[config.mk]
export PLATFORM = asap7
export DESIGN_NAME = fifo_rd_packer_flat
export DESIGN_NICKNAME = d
export VERILOG_FILES = /design/src/rtl/fifo_rd_packer_pkg.sv /design/src/rtl/fifo_rd_packer_if.sv /design/src/rtl/fifo_rd_packer_idle_timer.sv /design/src/rtl/fifo_rd_packer.sv /design/src/flat_wrapper.sv
export SDC_FILE = /design/constraint.sdc
export NUM_CORES = 1
export LEC_CHECK = 0
export BUFFER_PORTS_ARGS = -buffer_cell BUFx2_ASAP7_75t_R
export CAP_MARGIN = 15
export CORE_UTILIZATION = 63
export CORNER = BC
export CTS_BUF_LIST = BUFx2_ASAP7_75t_R
export DETAILED_ROUTE_END_ITERATION = 6
export GPL_ROUTABILITY_DRIVEN = 0
export PLACE_DENSITY = 0.95
export RECOVER_POWER = 100
export SYNTH_ARGS = -nofsm -noshare
export SYNTH_HDL_FRONTEND = slang
export SYNTH_HIERARCHICAL = 1
export SYNTH_MINIMUM_KEEP_SIZE = 0
export SYNTH_SLANG_ARGS = --single-unit
export TNS_END_PERCENT = 1
[constraint.sdc]
# times in ps, capacitances in fF
create_clock -name rclk -period 290 [get_ports rclk]
set_input_delay 87 -clock rclk [delete_from_list [all_inputs] [get_ports rclk]]
set_output_delay 87 -clock rclk [all_outputs]
set_load 2 [all_outputs]
[src/rtl/fifo_rd_packer_pkg.sv]
// Shared types and helpers for the async-FIFO read-side packer.
package fifo_rd_pkg;

   typedef enum logic {
      OUT_EMPTY,
      OUT_FULL
   } out_state_t;

   function automatic int unsigned lane_cnt_w(input int unsigned lanes);
      return (lanes > 1) ? $clog2(lanes) : 1;
   endfunction

   // Mask with the low n bits set; callers truncate to their lane count.
   function automatic logic [31:0] keep_mask(input int unsigned n);
      logic [31:0] m;
      m = '0;
      for (int unsigned i = 0; i < 32; i++)
         if (i < n) m[i] = 1'b1;
      return m;
   endfunction

endpackage

[src/rtl/fifo_rd_packer_if.sv]
// FIFO show-ahead read port plus the packed valid/ready output stream.
interface fifo_rd_packer_if #(
   parameter int unsigned DSIZE = 8,
   parameter int unsigned LANES = 4
);
   logic                     rempty;
   logic [DSIZE-1:0]         rdata;
   logic                     rinc;
   logic                     out_valid;
   logic                     out_ready;
   logic [DSIZE*LANES-1:0]   out_data;
   logic [LANES-1:0]         out_keep;

   modport master (
      input  rempty, rdata, out_ready,
      output rinc, out_valid, out_data, out_keep
   );

   modport slave (
      output rempty, rdata, out_ready,
      input  rinc, out_valid, out_data, out_keep
   );
endinterface

[src/rtl/fifo_rd_packer_idle_timer.sv]
// Saturating idle counter; expire holds while the count sits at MAX.
module fifo_rd_idle_timer #(
   parameter int unsigned MAX = 15
) (
   input  logic clk,
   input  logic rst_n,
   input  logic inc,
   input  logic clr,
   output logic expire
);
   localparam int unsigned W = $clog2(MAX + 1);

   logic [W-1:0] count;

   always_ff @(posedge clk or negedge rst_n) begin
      if (!rst_n)
         count <= '0;
      else if (clr)
         count <= '0;
      else if (inc && (count != W'(MAX)))
         count <= count + W'(1);
   end

   assign expire = (count == W'(MAX));
endmodule

[src/rtl/fifo_rd_packer.sv]
// Packs LANES consecutive FIFO entries into one output word (lane 0 = oldest).
// FIFO_RDR_FLUSH_EN adds an idle-timeout flush of partially packed words.
module fifo_rd_packer
   import fifo_rd_pkg::*;
#(
   parameter int unsigned DSIZE    = 8,
   parameter int unsigned LANES    = 4,
   parameter int unsigned IDLE_MAX = 15
) (
   input  logic             rclk,
   input  logic             rrst_n,
   fifo_rd_packer_if.master bus
);
   localparam int unsigned    CW   = lane_cnt_w(LANES);
   localparam logic [CW-1:0]  LAST = CW'(LANES - 1);

   out_state_t                     state, state_nxt;
   logic [CW-1:0]                  cnt;
   logic [LANES-2:0][DSIZE-1:0]    acc;
   logic                           load;
   logic                           final_cap;

   assign bus.out_valid = (state == OUT_FULL);

   // Only the final lane needs the output register free; earlier lanes land in acc.
   assign bus.rinc = rrst_n && !bus.rempty &&
                     !((cnt == LAST) && bus.out_valid && !bus.out_ready);

   assign final_cap = bus.rinc && (cnt == LAST);

`ifdef FIFO_RDR_FLUSH_EN
   logic                           expire;
   logic                           flush_fire;
   logic [LANES-2:0][DSIZE-1:0]    acc_masked;

   fifo_rd_idle_timer #(
      .MAX (IDLE_MAX)
   ) u_idle_timer (
      .clk    (rclk),
      .rst_n  (rrst_n),
      .inc    ((cnt != '0) && bus.rempty),
      .clr    (bus.rinc || flush_fire),
      .expire (expire)
   );

   assign flush_fire = expire && !bus.rinc && (cnt != '0) &&
                       (!bus.out_valid || bus.out_ready);

   // acc lanes at or above cnt may hold stale data from an earlier word.
   always_comb begin
      acc_masked = '0;
      for (int unsigned i = 0; i < LANES - 1; i++)
         if (i < 32'(cnt)) acc_masked[i] = acc[i];
   end

   assign load = final_cap || flush_fire;
`else
   assign load = final_cap;
`endif

   always_comb begin
      state_nxt = state;
      unique case (state)
         OUT_EMPTY: if (load) state_nxt = OUT_FULL;
         OUT_FULL:  if (!load && bus.out_ready) state_nxt = OUT_EMPTY;
         default:   state_nxt = OUT_EMPTY;
      endcase
   end

   always_ff @(posedge rclk or negedge rrst_n) begin
      if (!rrst_n) begin
         state        <= OUT_EMPTY;
         cnt          <= '0;
         acc          <= '0;
         bus.out_data <= '0;
         bus.out_keep <= '0;
      end else begin
         state <= state_nxt;
         if (bus.rinc) begin
            if (cnt == LAST) begin
               bus.out_data <= {bus.rdata, acc};
               bus.out_keep <= '1;
               cnt          <= '0;
            end else begin
               acc[cnt] <= bus.rdata;
               cnt      <= cnt + CW'(1);
            end
         end
`ifdef FIFO_RDR_FLUSH_EN
         else if (flush_fire) begin
            bus.out_data <= {{DSIZE{1'b0}}, acc_masked};
            bus.out_keep <= LANES'(keep_mask(32'(cnt)));
            cnt          <= '0;
         end
`endif
      end
   end
endmodule

[src/flat_wrapper.sv]
// flat-port wrapper written by rule: the top's interface ports become plain ports
module fifo_rd_packer_flat import fifo_rd_pkg::*;
#(
   parameter int unsigned DSIZE    = 8,
   parameter int unsigned LANES    = 4,
   parameter int unsigned IDLE_MAX = 15
)
  (rclk, rrst_n, bus_rempty, bus_rdata, bus_out_ready, bus_rinc, bus_out_valid, bus_out_data, bus_out_keep);
  fifo_rd_packer_if #(.DSIZE(DSIZE), .LANES(LANES)) bus_i ();
  input  logic rclk;
  input  logic rrst_n;
  input wire logic [$bits(bus_i.rempty)-1:0] bus_rempty;
  input wire logic [$bits(bus_i.rdata)-1:0] bus_rdata;
  input wire logic [$bits(bus_i.out_ready)-1:0] bus_out_ready;
  output wire logic [$bits(bus_i.rinc)-1:0] bus_rinc;
  output wire logic [$bits(bus_i.out_valid)-1:0] bus_out_valid;
  output wire logic [$bits(bus_i.out_data)-1:0] bus_out_data;
  output wire logic [$bits(bus_i.out_keep)-1:0] bus_out_keep;
  assign bus_i.rempty = bus_rempty;
  assign bus_i.rdata = bus_rdata;
  assign bus_i.out_ready = bus_out_ready;
  assign bus_rinc = bus_i.rinc;
  assign bus_out_valid = bus_i.out_valid;
  assign bus_out_data = bus_i.out_data;
  assign bus_out_keep = bus_i.out_keep;
  fifo_rd_packer #(.DSIZE(DSIZE), .LANES(LANES), .IDLE_MAX(IDLE_MAX)) u_core (.rclk(rclk), .rrst_n(rrst_n), .bus(bus_i));
endmodule
==> results.py, run 1 <==
metrics = {
    "sta": {
        "timing.fmax_mhz": 3630,
        "maxSlewHeadroom": 0.455,
        "setup_tns_ps": 0,
        "hold_viol": 0,
        "drv_slew": 0,
        "setup_viol": 0,
        "skew_ps": 3.88,
        "period_share": 0.951,
        "tightest_slew_ps": 175,
        "rsz0062_at_grt": "false",
        "fin_crit_ps": 276,
    },
    "cells_and_area": {
        "layout-drive-gt1-share": 0.340,
        "layout.nets": 389,
        "final_common_cell": "BUFx2",
        "area_growth_pct": 16.4,
        "design_area_sq_um": 49.1,
        "stdcell_count": 440,
        "finish.utilization": 0.774,
        "diodes": 0,
        "mostFrequentLayoutCells": "BUFx2, INVx1, DFFASRHQNx1, TIEHIx1, OA21x2",
    },
    "cts": {
        "cts_repair_resize_count": 0,
        "cts_root_buf": "BUFx2",
        "cts_buffer_depth": 2,
        "cts_sinks": 60,
        "hold_buffers": 0,
        "cts_tree": "done",
        "clock_latency_ps": 45,
        "htree_levels": 3,
        "cts_setup_buffers": 0,
        "clkTransAtPathRegs_ps": 23,
        "numCtsBuffers": 9,
    },
    "global_route": {
        "grt.overflow.total": 0,
        "grt_max_degree": 63,
        "grt_pass1_wl_um": 1300,
        "grt_use_total": 0.101,
        "grt_pass1_vias": 2714,
    },
    "power": {
        "vdd.ir_drop.worst_mv": 4.85,
        "powerDensity_nw_per_um2": 27300,
        "seq_power_share": 0.434,
        "power.share.clock": 0.129,
        "switching_share": 0.354,
        "internal-power_uw": 865,
        "power_leakage_nw": 20.3,
        "netSwitchingPower_uw": 474,
        "p_comb_frac": 0.437,
        "power_mw": 1.34,
    },
    "route": {
        "avgRoutedWirePerCell_um": 1.85,
        "drt_iter0_drc": 115,
        "drc": 0,
        "via_count": 3147,
        "viasPerCell": 7.15,
        "antenna_left": 0,
        "first_pass_iters": 4,
        "wirelength_um": 814,
    },
    "yosys": {
        "ys_ff_latch": 60,
        "ys_types": 22,
        "yosysSeqAreaShare": 0.540,
        "syn_area_sq_um": 42.2,
        "yosys_warnings": 33,
        "avgSynthCellArea_sq_um": 0.150,
        "netlist_instances": 281,
    },
    "critical_path": {
        "critPathKind": "reg -> out",
        "critPathCaptureType": "output port",
        "critPathLaunchType": "flip-flop",
        "critPathMaxFanout": 33,
        "required_ps": 203,
        "rr_worst_depth": 4,
        "critPathArrivalTime_ps": 189,
        "r2r-start": "u_core/cnt[0]",
        "worstReg2RegEnd": "u_core/bus.out_data[21]",
        "r2r_setup_slack_ps": 40,
        "cp-startpoint": "u_core/cnt[1]",
    },
    "min_path": {
        "hold_depth": 1,
        "min_path_type": "reg -> reg",
        "hp-start": "u_core/acc[4]",
        "worstHoldEndpoint": "u_core/acc[4]",
    },
    "place": {
        "placed_cells": 424,
        "dp_hpwl_um": 561,
        "place_area_sq_um": 48.0,
        "port_buffers": 49,
    },
    "floorplan": {
        "num_rows": 29,
        "die_w_um": 10.2,
        "die_area_sq_um": 104,
        "core_area_sq_um": 63.4,
        "die_y_um": 10.2,
        "start_util": 0.665,
        "ios": 50,
    },
    "status": {
        "status": "complete, no violations",
    },
    "job": {
        "cap_violations": 0,
    },
}
-- cell families after synthesis --
family,count (synthesis),share of synthesized area
AOI/OAI and AO/OA,60,0.144
buffers and inverters,94,0.133
DFF,60,0.540
other,1,0.00104
and+or+nand+nor,66,0.182
-- cell type report --
type                            count  area [sq um]
Fill cell                         334          14.4
Tie cell                           60          2.62
Inverter                           63          2.84
Tap cell                           58          1.69
Sequential cell                    60          22.7
Clock inverter                      6         0.408
Clock buffer                       10         0.729
Timing Repair Buffer               57          4.29
Multi-Input combinational cell    126          13.7
-- worst max-delay path by stage --
stage	to	slack [ps]	cells after the start
floorplan	bus_rinc	55	3
global placement	bus_rinc	32	4
detailed placement	bus_rinc	31	4
CTS	bus_rinc	14	3
global route	bus_rinc	7	3
finish	bus_rinc	14	3
-- through the flow --
step	worst slack (ps)	hold WS [ps]
floorplan	55.1	38.2
global placement	31.9	40.5
detailed placement	30.9	40.2
CTS	14.5	40.4
global route	7.39	42.5
finish	14.2	41.0
-- state kept, by name, indices dropped and copies added (netlist names) --
register	flops
u_core/bus.out_keep	1
u_core/bus.out_data	32
u_core/cnt	2
u_core/bus.out_valid	1
u_core/acc	24
-- power by group through the flow --
stage | Combinational (mW) | Sequential (mW) | Clock, mW
global placement | 0.573 | 0.589 | 0
global route | 0.612 | 0.589 | 0.183
detailed placement | 0.583 | 0.592 | 0
finish | 0.585 | 0.582 | 0.173
CTS | 0.586 | 0.582 | 0.172
floorplan | 0.469 | 0.587 | 0
-- critical path, cell delays in order (launching register included) --
cell	delay (ps)
DFFASRHQNx1	45
OR2x2	46
OA211x2	34
BUFx2	17
-- cells in the mapped netlist --
master	n	area (sq um)
AO21x2	15	1.53
OA21x2	33	3.37
INVx1	61	2.67
OR4x1	1	0.102
DFFASRHQNx1	60	22.7
AOI21x1	3	0.350
BUFx12f	1	0.262
AND5x1	24	2.80
BUFx2	24	1.75
INVx5	1	0.102
OR5x1	32	3.73
OR2x2	4	0.350
TIEHIx1	1	0.0437
BUFx3	2	0.175
INVx3	1	0.0729
OR4x2	2	0.233
AO21x1	8	0.700
OR3x1	1	0.0875
AND5x2	1	0.292
NOR2x1	1	0.0875
OA211x2	1	0.117
BUFx6f	4	0.583
-- metal layers --
| metal | vias to the layer above | GRT usage | wire length, um |
|---|---|---|---|
| M3 | 300 | 0.200 | 408 |
| M2 | 1694 | 0.229 | 261 |
| M6 | 0 | 0 | 0 |
| M7 | - | 0 | 0 |
| M4 | 31 | 0.0379 | 121 |
| M1 | 1122 | - | - |
| M5 | 0 | 0.0285 | 23 |
No activity file was read; power rests on OpenSTA's default activity.
==> inputs of run 2 (changes only) <==
--- a/config.mk
+++ b/config.mk
@@ -14,6 +14,7 @@
 export GPL_ROUTABILITY_DRIVEN = 0
 export PLACE_DENSITY = 0.95
 export RECOVER_POWER = 100
+export SETUP_SLACK_MARGIN = 30.0
 export SYNTH_ARGS = -nofsm -noshare
 export SYNTH_HDL_FRONTEND = slang
 export SYNTH_HIERARCHICAL = 1
==> results.py, run 2 (synthesis results as in run 1) <==
metrics = {
    "sta": {
        "fin_crit_ps": 256,
        "skew_ps": 3.79,
        "hold_viol": 0,
        "tightest_slew_ps": 182,
        "drv_slew": 0,
        "setup_viol": 0,
        "worst_slack_ps": 33.8,
        "timing.fmax_mhz": 3900,
        "hold_slack_ps": 41.2,
        "rsz0062_at_grt": "false",
        "period_share": 0.883,
        "setup_tns_ps": 0,
        "maxSlewHeadroom": 0.431,
    },
    "critical_path": {
        "r2r_setup_slack_ps": 34,
        "critPathKind": "reg -> reg",
        "critPathCaptureType": "flip-flop",
        "critPathArrivalTime_ps": 287,
        "critPathMaxFanout": 35,
        "required_ps": 321,
        "critPathLaunchType": "flip-flop",
        "cp-startpoint": "u_core/cnt[0]",
        "r2r-start": "u_core/cnt[0]",
    },
    "floorplan": {
        "start_util": 0.665,
        "die_area_sq_um": 104,
        "die_w_um": 10.2,
        "core_area_sq_um": 63.4,
        "die_y_um": 10.2,
        "num_rows": 29,
        "ios": 50,
    },
    "global_route": {
        "grt.overflow.total": 0,
        "grt_max_degree": 63,
        "grt_pass1_wl_um": 1300,
        "grt_pass1_vias": 2732,
        "grt_use_total": 0.101,
    },
    "min_path": {
        "hp-start": "u_core/acc[4]",
        "min_path_type": "reg -> reg",
    },
    "cts": {
        "cts_root_buf": "BUFx2",
        "numCtsBuffers": 9,
        "hold_buffers": 0,
        "clkTransAtPathRegs_ps": 23,
        "cts_tree": "done",
        "cts_sinks": 60,
        "cts_buffer_depth": 2,
        "clock_latency_ps": 45,
        "htree_levels": 3,
    },
    "place": {
        "place_ws_ps": 30.9,
        "port_buffers": 49,
        "dp_hpwl_um": 561,
    },
    "cells_and_area": {
        "diodes": 0,
        "area_growth_pct": 17.1,
        "fill_cells": 331,
        "layout-drive-gt1-share": 0.348,
        "largestRegisters": "u_core/bus.out_data (32), u_core/acc (24), u_core/cnt (2)",
        "multi_input_area_sq_um": 13.9,
        "largest_register_ffs": 32,
        "top_register": "u_core/bus.out_data",
        "register_area_sq_um": 22.7,
        "final_common_cell": "BUFx2",
        "layout.nets": 392,
        "mostFrequentLayoutCells": "BUFx2, INVx1, DFFASRHQNx1, TIEHIx1, OA21x2",
    },
    "route": {
        "drc": 0,
        "first_pass_iters": 4,
        "avgRoutedWirePerCell_um": 1.88,
        "drt_iter0_drc": 92,
        "wirelength_um": 832,
        "antenna_left": 0,
        "viasPerCell": 7.15,
        "via_count": 3168,
    },
    "status": {
        "status": "complete, no violations",
    },
    "power": {
        "power_leakage_nw": 20.6,
        "power_mw": 1.35,
        "vdd.ir_drop.worst_mv": 4.89,
        "powerDensity_nw_per_um2": 27400,
    },
    "job": {
        "cap_violations": 0,
    },
}
run 2: changes by cell type in the layout (fill, tap and decap cells not counted):
cell,delta
INVx2,+1
INVx1,-1
BUFx3,+2
OR2x4,+1
run 2: report_power, final:
group          internal (mW)  leakage, nW  switching [mW]
Clock                 0.0545        0.696           0.118
Combinational          0.287         12.9           0.311
Sequential             0.533         7.07          0.0501
Total                  0.875         20.6           0.479
run 2: cell type report:
cell class,count,area share
Sequential cell,60,0.461
Inverter,63,0.0579
Clock inverter,6,0.00827
Tie cell,60,0.0532
Multi-Input combinational cell,127,0.281
Clock buffer,10,0.0148
Timing Repair Buffer,59,0.0904
Tap cell,58,0.0343
run 2: per-layer routing:
| layer | GRT usage | routed length, um | vias up |
|---|---|---|---|
| M7 | 0 | 0 | - |
| M6 | 0 | 0 | 0 |
| M5 | 0.0285 | 25 | 0 |
| M4 | 0.0379 | 133 | 33 |
| M3 | 0.203 | 415 | 312 |
| M2 | 0.228 | 258 | 1694 |
| M1 | - | - | 1129 |
run 2: what timing repair did:
item / CTS / global route
gates resized for setup: 2 / 1
setup endpoints to repair: 1 / 1
pin swaps: 0 / 1
cloned: 0 / 1
setup buffers: 0 / 2
run 2: final timing paths:
check                                          endpoint  depth (start not counted)
worst max-delay path            u_core/bus.out_data[21]                          4
worst min-delay path                      u_core/acc[4]                          1
worst max register to register  u_core/bus.out_data[21]                          4
worst min register to register            u_core/acc[4]                          1
max in group asynchronous       u_core/bus.out_data[31]                          2
min in group asynchronous                u_core/acc[22]                          2
run 2: critical path, cell delays in order (launching register included):
cell and delay, ps:
DFFASRHQNx1 50, BUFx2 35, INVx1 41, AND5x2 66, OA21x2 29
run 2: stage by stage:
stage          instance area (sq um)  utilization  std cells
4_1_cts                         49.2        0.776        440
3_5_place_dp                    48.0        0.757        424
2_1_floorplan                   44.7            -        340
6_report                        49.4        0.778        443
3_3_place_gp                    48.0        0.757        424
5_1_grt                         49.4        0.778        443
